--- src/rtl/coin_cond_pkg.sv ---
// Shared types and constants for the coin input conditioner.
// Contents: per-channel state enum and channel index constants.
package coin_cond_pkg;

    typedef enum logic [2:0] {
        WAIT_LO,
        IDLE,
        DEB_HI,
        HELD,
        JAM
    } ch_state_e;

    localparam int unsigned N_CH = 2;
    localparam int unsigned CH_X = 0;
    localparam int unsigned CH_Y = 1;

endpackage

--- src/rtl/coin_input_conditioner_if.sv ---
// Coin-slot bus between the raw contacts, the conditioner and the vending FSM.
// Signals:
//   coin_x_raw, coin_y_raw : raw asynchronous, bouncy slot contacts
//   coinx, coiny           : clean one-cycle coin pulses
//   coin_jam[1:0]          : bit0 = X jammed, bit1 = Y jammed
// Modports: master drives the raw contacts and observes the outputs,
// slave is the conditioner.
interface coin_input_conditioner_if;

    logic       coin_x_raw;
    logic       coin_y_raw;
    logic       coinx;
    logic       coiny;
    logic [1:0] coin_jam;

    modport master (
        output coin_x_raw,
        output coin_y_raw,
        input  coinx,
        input  coiny,
        input  coin_jam
    );

    modport slave (
        input  coin_x_raw,
        input  coin_y_raw,
        output coinx,
        output coiny,
        output coin_jam
    );

endinterface

--- src/rtl/coin_input_conditioner_debounce_ch.sv ---
// One coin channel: input synchronizer, debounce / stuck-contact FSM and counter.
// Optional jam detection is built when COIN_JAM_DETECT_EN is defined.
// Ports:
//   clk, rst  : clock, synchronous active-high reset
//   raw_i     : raw asynchronous contact
//   accept_c  : one-cycle accept event, decoded from the current state
//   jam_o     : channel currently jammed (state decode, 0 without jam detection)
module coin_debounce_ch
    import coin_cond_pkg::*;
#(
    parameter int unsigned SYNC_STAGES     = 2,
    parameter int unsigned DEBOUNCE_CYCLES = 16,
    parameter int unsigned JAM_CYCLES      = 4096,
    parameter int unsigned CNT_W           = $clog2(JAM_CYCLES + 1)
) (
    input  logic clk,
    input  logic rst,
    input  logic raw_i,
    output logic accept_c,
    output logic jam_o
);

    localparam logic [CNT_W-1:0] DEB_LAST = CNT_W'(DEBOUNCE_CYCLES - 1);
`ifdef COIN_JAM_DETECT_EN
    localparam logic [CNT_W-1:0] JAM_LAST = CNT_W'(JAM_CYCLES - 1);
`endif

    logic [SYNC_STAGES-1:0] sync_q;
    logic                   s;
    ch_state_e              state_q;
    logic [CNT_W-1:0]       cnt_q;

    // Metastability chain; s is the last stage.
    always_ff @(posedge clk) begin
        if (rst) begin
            sync_q <= '0;
        end else begin
            sync_q <= {sync_q[SYNC_STAGES-2:0], raw_i};
        end
    end

    assign s = sync_q[SYNC_STAGES-1];

    // Channel FSM; counter clears on every state change.
    always_ff @(posedge clk) begin
        if (rst) begin
            state_q <= WAIT_LO;
            cnt_q   <= '0;
        end else begin
            case (state_q)
                WAIT_LO: begin
                    // A contact already high here is never credited.
                    if (s) begin
                        state_q <= HELD;
                        cnt_q   <= '0;
                    end else if (cnt_q == DEB_LAST) begin
                        state_q <= IDLE;
                        cnt_q   <= '0;
                    end else begin
                        cnt_q <= cnt_q + CNT_W'(1);
                    end
                end
                IDLE: begin
                    if (s) begin
                        state_q <= DEB_HI;
                        cnt_q   <= CNT_W'(1);   // entry sample counts
                    end
                end
                DEB_HI: begin
                    if (!s) begin
                        state_q <= IDLE;
                        cnt_q   <= '0;
                    end else if (cnt_q == DEB_LAST) begin
                        state_q <= HELD;
                        cnt_q   <= '0;
                    end else begin
                        cnt_q <= cnt_q + CNT_W'(1);
                    end
                end
                HELD: begin
                    if (!s) begin
                        state_q <= WAIT_LO;
                        cnt_q   <= '0;
`ifdef COIN_JAM_DETECT_EN
                    end else if (cnt_q == JAM_LAST) begin
                        state_q <= JAM;
                        cnt_q   <= '0;
                    end else begin
                        cnt_q <= cnt_q + CNT_W'(1);
`endif
                    end
                end
`ifdef COIN_JAM_DETECT_EN
                JAM: begin
                    if (s) begin
                        cnt_q <= '0;
                    end else if (cnt_q == DEB_LAST) begin
                        state_q <= IDLE;
                        cnt_q   <= '0;
                    end else begin
                        cnt_q <= cnt_q + CNT_W'(1);
                    end
                end
`endif
                default: begin
                    state_q <= WAIT_LO;
                    cnt_q   <= '0;
                end
            endcase
        end
    end

    // Accept on the final stable high sample, i.e. the DEB_HI -> HELD step.
    assign accept_c = (state_q == DEB_HI) && s && (cnt_q == DEB_LAST);

`ifdef COIN_JAM_DETECT_EN
    assign jam_o = (state_q == JAM);
`else
    assign jam_o = 1'b0;
`endif

endmodule

--- src/rtl/coin_input_conditioner.sv ---
// Coin input conditioner: two debounced coin channels plus an output arbiter
// that emits at most one coin pulse per cycle without losing any coin.
// Jam detection is built when COIN_JAM_DETECT_EN is defined; otherwise
// coin_jam stays 2'b00.
// Ports:
//   clk, rst : clock, synchronous active-high reset
//   bus      : coin_input_conditioner_if.slave (raw contacts in,
//              coinx / coiny / coin_jam out, all outputs registered)
module coin_input_conditioner
    import coin_cond_pkg::*;
#(
    parameter int unsigned SYNC_STAGES     = 2,
    parameter int unsigned DEBOUNCE_CYCLES = 16,
    parameter int unsigned JAM_CYCLES      = 4096,
    parameter int unsigned CNT_W           = $clog2(JAM_CYCLES + 1)
) (
    input  logic                       clk,
    input  logic                       rst,
    coin_input_conditioner_if.slave    bus
);

    logic [N_CH-1:0] raw;
    logic [N_CH-1:0] accept_c;
    logic [N_CH-1:0] jam;

    logic       coinx_q, coinx_d;
    logic       coiny_q, coiny_d;
    logic       pend_x_q, pend_x_d;
    logic       pend_y_q, pend_y_d;
    logic [1:0] coin_jam_q;

    assign raw[CH_X] = bus.coin_x_raw;
    assign raw[CH_Y] = bus.coin_y_raw;

    coin_debounce_ch #(
        .SYNC_STAGES     (SYNC_STAGES),
        .DEBOUNCE_CYCLES (DEBOUNCE_CYCLES),
        .JAM_CYCLES      (JAM_CYCLES),
        .CNT_W           (CNT_W)
    ) u_ch_x (
        .clk      (clk),
        .rst      (rst),
        .raw_i    (raw[CH_X]),
        .accept_c (accept_c[CH_X]),
        .jam_o    (jam[CH_X])
    );

    coin_debounce_ch #(
        .SYNC_STAGES     (SYNC_STAGES),
        .DEBOUNCE_CYCLES (DEBOUNCE_CYCLES),
        .JAM_CYCLES      (JAM_CYCLES),
        .CNT_W           (CNT_W)
    ) u_ch_y (
        .clk      (clk),
        .rst      (rst),
        .raw_i    (raw[CH_Y]),
        .accept_c (accept_c[CH_Y]),
        .jam_o    (jam[CH_Y])
    );

    // Grant order: pending Y, pending X, fresh X, fresh Y; losers go pending.
    // Pending flags are one deep: a channel cannot re-accept within 2 cycles.
    always_comb begin
        coinx_d = 1'b0;
        coiny_d = 1'b0;
        if (pend_y_q) begin
            coiny_d = 1'b1;
        end else if (pend_x_q) begin
            coinx_d = 1'b1;
        end else if (accept_c[CH_X]) begin
            coinx_d = 1'b1;
        end else if (accept_c[CH_Y]) begin
            coiny_d = 1'b1;
        end
        pend_x_d = (pend_x_q | accept_c[CH_X]) & ~coinx_d;
        pend_y_d = (pend_y_q | accept_c[CH_Y]) & ~coiny_d;
    end

    always_ff @(posedge clk) begin
        if (rst) begin
            coinx_q    <= 1'b0;
            coiny_q    <= 1'b0;
            pend_x_q   <= 1'b0;
            pend_y_q   <= 1'b0;
            coin_jam_q <= 2'b00;
        end else begin
            coinx_q    <= coinx_d;
            coiny_q    <= coiny_d;
            pend_x_q   <= pend_x_d;
            pend_y_q   <= pend_y_d;
            coin_jam_q <= {jam[CH_Y], jam[CH_X]};
        end
    end

    assign bus.coinx    = coinx_q;
    assign bus.coiny    = coiny_q;
    assign bus.coin_jam = coin_jam_q;

endmodule

--- src/flat_wrapper.sv ---
// flat-port wrapper written by rule: the top's interface ports become plain ports
module coin_input_conditioner_flat import coin_cond_pkg::*;
#(
    parameter int unsigned SYNC_STAGES     = 2,
    parameter int unsigned DEBOUNCE_CYCLES = 16,
    parameter int unsigned JAM_CYCLES      = 4096,
    parameter int unsigned CNT_W           = $clog2(JAM_CYCLES + 1)
)
  (clk, rst, bus_coin_x_raw, bus_coin_y_raw, bus_coinx, bus_coiny, bus_coin_jam);
  coin_input_conditioner_if bus_i ();
  input  logic clk;
  input  logic rst;
  input wire logic [$bits(bus_i.coin_x_raw)-1:0] bus_coin_x_raw;
  input wire logic [$bits(bus_i.coin_y_raw)-1:0] bus_coin_y_raw;
  output wire logic [$bits(bus_i.coinx)-1:0] bus_coinx;
  output wire logic [$bits(bus_i.coiny)-1:0] bus_coiny;
  output wire logic [$bits(bus_i.coin_jam)-1:0] bus_coin_jam;
  assign bus_i.coin_x_raw = bus_coin_x_raw;
  assign bus_i.coin_y_raw = bus_coin_y_raw;
  assign bus_coinx = bus_i.coinx;
  assign bus_coiny = bus_i.coiny;
  assign bus_coin_jam = bus_i.coin_jam;
  coin_input_conditioner #(.SYNC_STAGES(SYNC_STAGES), .DEBOUNCE_CYCLES(DEBOUNCE_CYCLES), .JAM_CYCLES(JAM_CYCLES), .CNT_W(CNT_W)) u_core (.clk(clk), .rst(rst), .bus(bus_i));
endmodule
--- config.mk ---
export PLATFORM = ihp-sg13g2
export DESIGN_NAME = coin_input_conditioner_flat
export DESIGN_NICKNAME = d
export VERILOG_FILES = /design/src/rtl/coin_cond_pkg.sv /design/src/rtl/coin_input_conditioner_if.sv /design/src/rtl/coin_input_conditioner_debounce_ch.sv /design/src/rtl/coin_input_conditioner.sv /design/src/flat_wrapper.sv
export SDC_FILE = /design/constraint.sdc
export NUM_CORES = 1
export LEC_CHECK = 0
export BUFFER_PORTS_ARGS = -buffer_cell sg13g2_buf_4
export CORE_UTILIZATION = 38
export DETAILED_ROUTE_END_ITERATION = 12
export PLACE_DENSITY_LB_ADDON = 0.1
export SLEW_MARGIN = 20
export SYNTH_ARGS = -nofsm -noshare
export SYNTH_HDL_FRONTEND = slang
export SYNTH_HIERARCHICAL = 1
export SYNTH_SLANG_ARGS = --single-unit
--- constraint.sdc ---
create_clock -name clk -period 1.2 [get_ports clk]
set_clock_uncertainty 0.2 [all_clocks]
set_input_delay 0.12 -clock clk [delete_from_list [all_inputs] [get_ports clk]]
set_output_delay 0.12 -clock clk [all_outputs]
set_load 0.1 [all_outputs]
==> results of run 1 <==
==> path summary, 6_finish.rpt <==
| kind | startpoint | to | slack, ps | depth (start not counted) |
|---|---|---|---|---|
| worst max register to register | u_core/u_ch_y/cnt_q[8] | u_core/pend_y_q | -60 | 6 |
| worst min-delay path | u_core/u_ch_x/sync_q[0] | u_core/u_ch_x/sync_q[1] | 60 | 1 |
| worst min register to register | u_core/u_ch_x/sync_q[0] | u_core/u_ch_x/sync_q[1] | 60 | 1 |
| worst max-delay path | u_core/u_ch_y/cnt_q[8] | u_core/pend_y_q | -60 | 6 |
==> report_power, final <==
group | switching [mW] | internal [mW] | total, mW
Clock | 0.314 | 0.331 | 0.645
Combinational | 0.0804 | 0.0674 | 0.148
Sequential | 0.0109 | 1.84 | 1.85
Total | 0.405 | 2.24 | 2.65
==> cells by family (layout without fill, tap and decap cells) <==
group | after synthesis | in the layout | share of synthesized area (%)
AO/OA/AOI/OAI | 17 | 17 | 5.15
buffers and inverters | 19 | 88 | 3.28
AND/OR/NAND/NOR | 97 | 97 | 25.2
other | 5 | 42 | 1.04
flip-flops | 40 | 40 | 56.2
XOR/XNOR | 22 | 22 | 9.16
==> flip-flops by register name, indices dropped and copies added, names as in the netlist <==
signal                 cells
u_core/bus.coin_jam        2
u_core/pend_x_q            1
u_core/u_ch_y/state_q      2
u_core/u_ch_x/cnt_q       13
u_core/u_ch_x/sync_q       2
u_core/u_ch_y/sync_q       2
u_core/bus.coiny           1
u_core/u_ch_x/state_q      2
u_core/u_ch_y/cnt_q       13
u_core/bus.coinx           1
u_core/pend_y_q            1
==> metal layers <==
| metal | vias up | track usage [%] |
|---|---|---|
| Metal3 | 2 | 6.93 |
| Metal5 | - | 0 |
| Metal4 | 0 | 0 |
| Metal1 | 863 | - |
| Metal2 | 594 | 11.4 |
==> critical path, cell delays in order, from the launching register on <==
cell and delay [ps]:
dfrbpq_1 180, nor4_2 170, nand2_1 90, or3_2 200
nor3_2 90, inv_1 60, nor4_2 120
==> through the flow <==
stage               setup TNS, ps  hold slack (ps)  util, %
floorplan                   -60.5            -27.2        -
global placement             -127             48.6     47.9
detailed placement           -184             49.9     47.9
CTS                          -134             60.0     51.5
global route                 -797             71.1     53.6
finish                      -85.0             59.9     53.6
==> cell usage after synthesis <==
| master | number |
|---|---|
| or2_1 | 3 |
| nor3_1 | 9 |
| nand3_1 | 6 |
| nor2_1 | 28 |
| nor4_1 | 11 |
| nand2b_1 | 8 |
| nand3b_1 | 2 |
| nand4_1 | 4 |
| o21ai_1 | 5 |
| a21oi_1 | 6 |
| nand2_1 | 12 |
| or3_2 | 2 |
| a221oi_1 | 2 |
| a21o_1 | 4 |
| dfrbpq_1 | 40 |
| xor2_1 | 2 |
| inv_1 | 13 |
| xnor2_1 | 20 |
| tiehi | 3 |
| tielo | 2 |
| buf_1 | 6 |
| nor2b_1 | 10 |
| nor4_2 | 2 |
==> timing repair <==
action	CTS	global route
setup buffers	6	8
cloned	0	0
endpoints found under the hold margin	6	0
gates resized for setup	9	22
hold buffers	3	0
endpoints found under the setup margin	4	18
pin swaps	5	15
==> layout make-up <==
cell class	count	share of cell area [%]
inverters	13	1.52
repair buffers	60	12.4
tie cells	42	6.56
flip-flops and latches	40	42.5
multi-input cells	136	33.3
clock buffers	15	3.75
==> metrics.yaml, run 1 <==
critPathLaunchType: "flip-flop"
seqCellArea_um2: 1970
placed_area_um2: 4150
drc: 0
n_fill_cell: 516
clock_latency_ps: 220
critPathKind: "flip-flop to flip-flop"
worstPathRequired_ps: 1090
synth_area_um2: 3490
grt_pass1_vias: 1504
clock_sinks: 40
cts_tree: "done"
final_cell_mix: "buf_1 (43), tiehi (40), dfrbpq_1 (32)"
tightest_slew_ps: 170
routed.top_layer: "Metal4"
maxCapViolCount: 0
violations: "negative setup slack"
finalNonFillerCells: 306
cts_buffers: 9
cts_root_buf: "buf_4"
yosys.cell_types.count: 23
wl_per_cell_um: 16.8
synth.top_cell.area_share_pct: 56.2
fp.dieArea_um2: 17100
relSlewSlack_pct: 93.2
place.gp.congestion: 0.467
synth_top_cell_by_area: "dfrbpq_1"
dpl.hpwl_mm: 3.62
wl_mm: 5.16
port_buffers: 7
dr_wl_metal4_um: 7
drive_gt1_share_pct: 20.3
nWellTaps: 0
rsz0062_at_grt: "yes"
hold_violations: 0
htree_num_levels: 3
final_nets: 306
yosys_register_bits: 40
worst_slack_ps: -56.8
drt_iter0_markers: 38
antenna_found_initial: 0
io_pins: 8
chipWidth_um: 131
power_mw: 2.65
endpoint_kind: "flip-flop"
viasPerCell: 4.77
drv_fanout: 0
cp_max_fo: 2
die_h_um: 131
hp-class: "flip-flop to flip-flop"
ys_seq_area_share_pct: 56.2
design_area_um2: 4650
rows: 24
cts_buffer_depth: 2
syn_to_final_growth_pct: 33.2
grt_pass1_wl_mm: 8.37
synthTopCellsByArea: "dfrbpq_1 (56%), xnor2_1 (8.3%), nor2_1 (5.8%)"
dr_wl_metal3_mm: 2.22
dp_cells: 277
core_um2: 8670
via_count: 1459
power_leakage_nw: 266
ant_nets: 0
grtUsageTotal_pct: 4.44
gr-total-overflow: 0
worst_ep_arrival_time_ps: 1140
avgSynthCellArea_um2: 17.4
status: "complete, but fails checks"
path_clk_slew_ps: 40
dr.pass1.iters: 4
drv_slew: 0
multi_input_area_um2: 1550
start_util_pct: 40.2
max_freq_ghz: 0.796
setup_viol: 5
diodes: 0
vdd_drop_max_uv: 5080
layout_commonest_cell: "buf_1"
min_period_over_period_pct: 105
synth_warnings: 6
power_density_nw_per_um2: 570
metal2_length_mm: 2.93
synth_cells: 200
period_minus_slack_ps: 1260
dp_slack_ps: -110
grt_max_degree: 9
Power figures use the tool's default switching activity.
==> inputs of run 2 (changes only) <==
- RECOVER_POWER: default -> 50
==> metrics.yaml, run 2 (synthesis gave the netlist of run 1 again) <==
drc: 0
grt_max_degree: 9
drt_iter0_markers: 47
min_period_over_period_pct: 105
path_clk_slew_ps: 40
worstPathRequired_ps: 1080
place.gp.congestion: 0.467
start_util_pct: 40.2
grtUsageTotal_pct: 4.44
power_leakage_nw: 267
power_density_nw_per_um2: 574
ant_nets: 0
core_um2: 8670
power.share.clock_pct: 24.5
wl_mm: 5.17
clock_sinks: 40
power_mw: 2.64
cts_tree: "done"
endpoint_kind: "flip-flop"
maxCapViolCount: 0
dpl.hpwl_mm: 3.62
chipWidth_um: 131
io_pins: 8
dr_wl_metal3_mm: 2.23
antenna_found_initial: 0
p_seq_share_pct: 70.1
p_int_mw: 2.24
grt_pass1_wl_mm: 8.37
clock_latency_ps: 230
cts_buffer_depth: 2
largestRegisters: "u_core/u_ch_x/cnt_q (13), u_core/u_ch_y/cnt_q (13)"
n_fill_cell: 521
tightest_slew_ps: 216
cts_buffers: 9
via_count: 1469
setup_viol: 5
drive_gt1_share_pct: 19.9
worst_slack_ps: -57.7
metal2_length_mm: 2.93
relSlewSlack_pct: 91.4
cp_max_fo: 2
dr.pass1.iters: 4
period_minus_slack_ps: 1260
critPathLaunchType: "flip-flop"
final_cell_mix: "buf_1 (44), tiehi (40), dfrbpq_1 (32)"
rsz0062_at_grt: "yes"
p_sw_mw: 0.407
utilization_pct: 53.1
layout_commonest_cell: "buf_1"
rows: 24
max_freq_ghz: 0.795
drv_fanout: 0
cts_root_buf: "buf_4"
worst_ep_arrival_time_ps: 1140
dr_wl_metal4_um: 7
nWellTaps: 0
port_buffers: 7
dp_slack_ps: -110
final_nets: 306
htree_num_levels: 3
hp-class: "flip-flop to flip-flop"
hold_violations: 0
drv_slew: 0
violations: "negative setup slack"
wl_per_cell_um: 16.9
gr-total-overflow: 0
die_h_um: 131
critPathKind: "flip-flop to flip-flop"
status: "complete, but fails checks"
fp.dieArea_um2: 17100
syn_to_final_growth_pct: 32.0
viasPerCell: 4.80
combPwrFrac_pct: 5.4
p_sw_share_pct: 15.4
diodes: 0
whs_ps: 60.0
grt_pass1_vias: 1504
vdd_drop_max_uv: 5080
==> run 2: cell count changes in the layout (fill, tap and decap cells not counted) <==
| cell | change |
|---|---|
| buf_2 | +5 |
| buf_4 | -5 |
| buf_1 | +1 |
| buf_8 | -1 |
==> run 2: path summary, 6_finish.rpt <==
path | startpoint | endpoint | slack (ps) | cells past startpoint
worst min register to register | u_core/u_ch_x/sync_q[0] | u_core/u_ch_x/sync_q[1] | 60 | 1
worst min-delay path | u_core/u_ch_x/sync_q[0] | u_core/u_ch_x/sync_q[1] | 60 | 1
worst max register to register | u_core/u_ch_y/cnt_q[8] | u_core/pend_y_q | -60 | 6
worst max-delay path | u_core/u_ch_y/cnt_q[8] | u_core/pend_y_q | -60 | 6
==> run 2: layout make-up <==
| class | count | area (µm²) | share of cell area (%) |
|---|---|---|---|
| repair buffers | 60 | 533 | 11.6 |
| multi-input cells | 136 | 1550 | 33.6 |
| tie cells | 42 | 305 | 6.62 |
| clock buffers | 15 | 174 | 3.78 |
| inverters | 13 | 70.8 | 1.54 |
| flip-flops and latches | 40 | 1970 | 42.9 |
==> run 2: metrics by stage <==
stage,TNS [ps],std cells,area (µm²)
2_1_floorplan,-60.5,237,3780
3_3_place_gp,-127,277,4150
3_5_place_dp,-184,277,4150
4_1_cts,-134,300,4460
5_1_grt,-801,306,4600
6_report,-87.5,306,4600
==> run 2: metal layers <==
metal   up-vias  part of all wire, %  GRT usage (%)
Metal3        2                   43           6.93
Metal2      602                   57           11.4
Metal4        0                 0.14              0
Metal5        -                    0              0
Metal1      865                    -              -
==> run 2: what timing repair did <==
action / 4_1_cts / 5_1_grt
pin swaps: 5 / 15
endpoints found under the hold margin: 6 / 0
hold buffers: 3 / 0
setup buffers: 6 / 8
setup endpoints to repair: 4 / 18
gates resized for setup: 9 / 22
==> run 2: power by group through the flow <==
stage / clock, mW / combinational, mW / sequential, mW
after floorplan: 0 / 0.0743 / 1.89
after global placement: 0 / 0.136 / 1.88
after detailed placement: 0 / 0.137 / 1.88
after CTS: 0.676 / 0.143 / 1.85
after global routing: 0.727 / 0.159 / 1.85
final: 0.647 / 0.142 / 1.85
==> run 2: critical path: stages (launching register included) <==
cell and delay, ps:
dfrbpq_1 180, nor4_2 170, nand2_1 90, or3_2 200
nor3_2 90, inv_1 60, nor4_2 130
==> inputs of run 3 (changes only) <==
- ABC_AREA: default -> 1
==> metrics.yaml, run 3 <==
cp_slowest_cell: "dfrbpq_1"
synthTopCellsByArea: "dfrbpq_1 (54%), nand2_1 (8.7%), nor2_1 (7.5%)"
holdCritStartpoint: "rst"
synth_cells: 250
cp_top_family: "simple AND/OR/NAND/NOR gates"
finalNonFillerCells: 340
grt_pass1_wl_mm: 8.78
synth.top_cell.area_share_pct: 53.6
layout_commonest_cell: "tiehi"
nWellTaps: 0
syn_to_final_growth_pct: 24.5
rsz0062_at_grt: "yes"
clock_sinks: 40
cp_max_fo: 3
place.gp.congestion: 0.455
die_h_um: 133
yosys_register_bits: 40
worst_ep_arrival_time_ps: 1080
metal2_length_mm: 2.97
drt_iter0_markers: 97
path_clk_slew_ps: 40
cts_tree: "done"
viasPerCell: 4.80
gr-total-overflow: 0
yosysMostFrequentCell: "nand2_1"
dp_cells: 310
antenna_found_initial: 0
diodes: 0
dpl.hpwl_mm: 3.78
maxCapViolCount: 0
ys_seq_area_share_pct: 53.6
avgSynthCellArea_um2: 14.6
relSlewSlack_pct: 83.1
power_mw: 2.61
endpoint_kind: "flip-flop"
hp-class: "input pin to flip-flop"
dr_wl_metal3_mm: 2.16
core_um2: 9210
vdd_drop_max_uv: 8470
htree_num_levels: 3
setup_viol: 0
power_density_nw_per_um2: 575
dp_slack_ps: 12.7
synthFlopType: "dfrbpq_1"
port_buffers: 7
r2r_start: "u_core/u_ch_y/cnt_q[0]"
critPathKind: "flip-flop to flip-flop"
chipWidth_um: 133
synth_area_um2: 3660
fp.dieArea_um2: 17700
status: "finished, final reports clean"
worst_slack_ps: 30.0
ant_nets: 0
period_minus_slack_ps: 1170
cts_buffer_depth: 2
final_nets: 346
wl_mm: 5.19
dr_wl_metal4_um: 71
synth_warnings: 6
crit_top_cell: "nand2_2"
tightest_slew_ps: 423
critical-path-max-stage-delay_ps: 190
start_util_pct: 39.7
netlist_top_cells_count: "nand2_1 (44), dfrbpq_1 (40), nor2_1 (38), inv_1 (35), a21oi_1 (16)"
worstPathRequired_ps: 1110
rows: 25
fin_tns_setup_ps: 0
n_fill_cell: 555
drv_fanout: 0
drv_slew: 0
via_count: 1633
dr.pass1.iters: 4
drc: 0
final_cell_mix: "tiehi (40), nand2_1 (38), nor2_1 (35)"
cts_root_buf: "buf_4"
hold_violations: 0
grtUsageTotal_pct: 4.45
power_leakage_nw: 307
drive_gt1_share_pct: 17.4
synth_top_cell_by_area: "dfrbpq_1"
critPathLaunchType: "flip-flop"
grt_pass1_vias: 1671
design_area_um2: 4550
yosys.cell_types.count: 25
wl_per_cell_um: 15.3
cts_buffers: 9
path_buf_inv: 2
crit_path_start: "u_core/u_ch_y/cnt_q[0]"
max_freq_ghz: 0.855
path_cells: "nand2_2 -> inv_2 -> nand2_2 -> nor2_2 -> nand2_2 -> nor4_2 -> inv_1 -> nor2_2 -> nand2_2 -> nand2_2"
placed_area_um2: 4140
grt_max_degree: 9
io_pins: 8
clock_latency_ps: 220
largestRegisters: "u_core/u_ch_x/cnt_q (13), u_core/u_ch_y/cnt_q (13)"
min_period_over_period_pct: 97.5
-- run 3: changes by cell type after synthesis, sizes merged, moves of 10 or more --
cell	previous run	this run
nor4	13	2
nand2	12	50
xnor2	20	2
nor2	28	45
a21oi	6	16
inv	13	40
-- run 3: repair_timing --
| item | 4_1_cts | 5_1_grt |
|---|---|---|
| setup endpoints to repair | 1 | 12 |
| setup buffers | 0 | 13 |
| pin swaps | 0 | 15 |
| resized for setup | 1 | 27 |
| hold endpoints to repair | 16 | 0 |
| hold buffers | 8 | 0 |
-- run 3: worst min-delay path: cells and delay by family --
kind / cells / cell delay [ps]
buf+inv: 3 / 200
compound gates: 2 / 70
-- run 3: power breakdown --
group | internal (mW) | switching, mW
sequential | 1.85 | 0.0221
combinational | 0.0690 | 0.110
clock | 0.275 | 0.285
total | 2.20 | 0.416
-- run 3: kinds of logic (layout without fill, tap and decap cells) --
logic type / Yosys count / in the layout / synth area share, %
compound gates: 24 / 24 / 6.35
flops: 40 / 40 / 53.6
buf+inv: 44 / 97 / 7.20
xor+xnor: 2 / 2 / 0.794
simple gates: 135 / 135 / 31.1
other cells: 5 / 42 / 0.993
-- run 3: final cells by class --
| type | instances | area [µm²] | share of cell area (%) |
|---|---|---|---|
| multi-input combinational | 161 | 1460 | 32.1 |
| tie | 42 | 305 | 6.70 |
| sequential | 40 | 1970 | 43.4 |
| clock buffer | 9 | 131 | 2.87 |
| timing repair buffer | 48 | 450 | 9.89 |
| inverter | 40 | 232 | 5.10 |
-- run 3: worst paths after layout --
path / to / cells past startpoint / slack [ps]
setup / recovery: u_core/bus.coiny / 10 / 30
hold / removal: u_core/u_ch_x/cnt_q[4] / 5 / 4
setup reg to reg: u_core/bus.coiny / 10 / 30
hold reg to reg: u_core/u_ch_x/sync_q[1] / 1 / 60
-- run 3: metal layers --
| metal | vias up | global-route usage, % | part of all wire, % |
|---|---|---|---|
| Metal5 | - | 0 | 0 |
| Metal4 | 0 | 0 | 1.4 |
| Metal3 | 17 | 6.74 | 41 |
| Metal2 | 666 | 11.6 | 57 |
| Metal1 | 950 | - | - |
-- run 3: metrics by stage --
step,hold WS [ps],util [%]
floorplan,-27.2,-
global placement,48.6,45.0
detailed placement,50.0,45.0
CTS,0.838,47.9
global route,6.40,49.4
finish,3.50,49.4
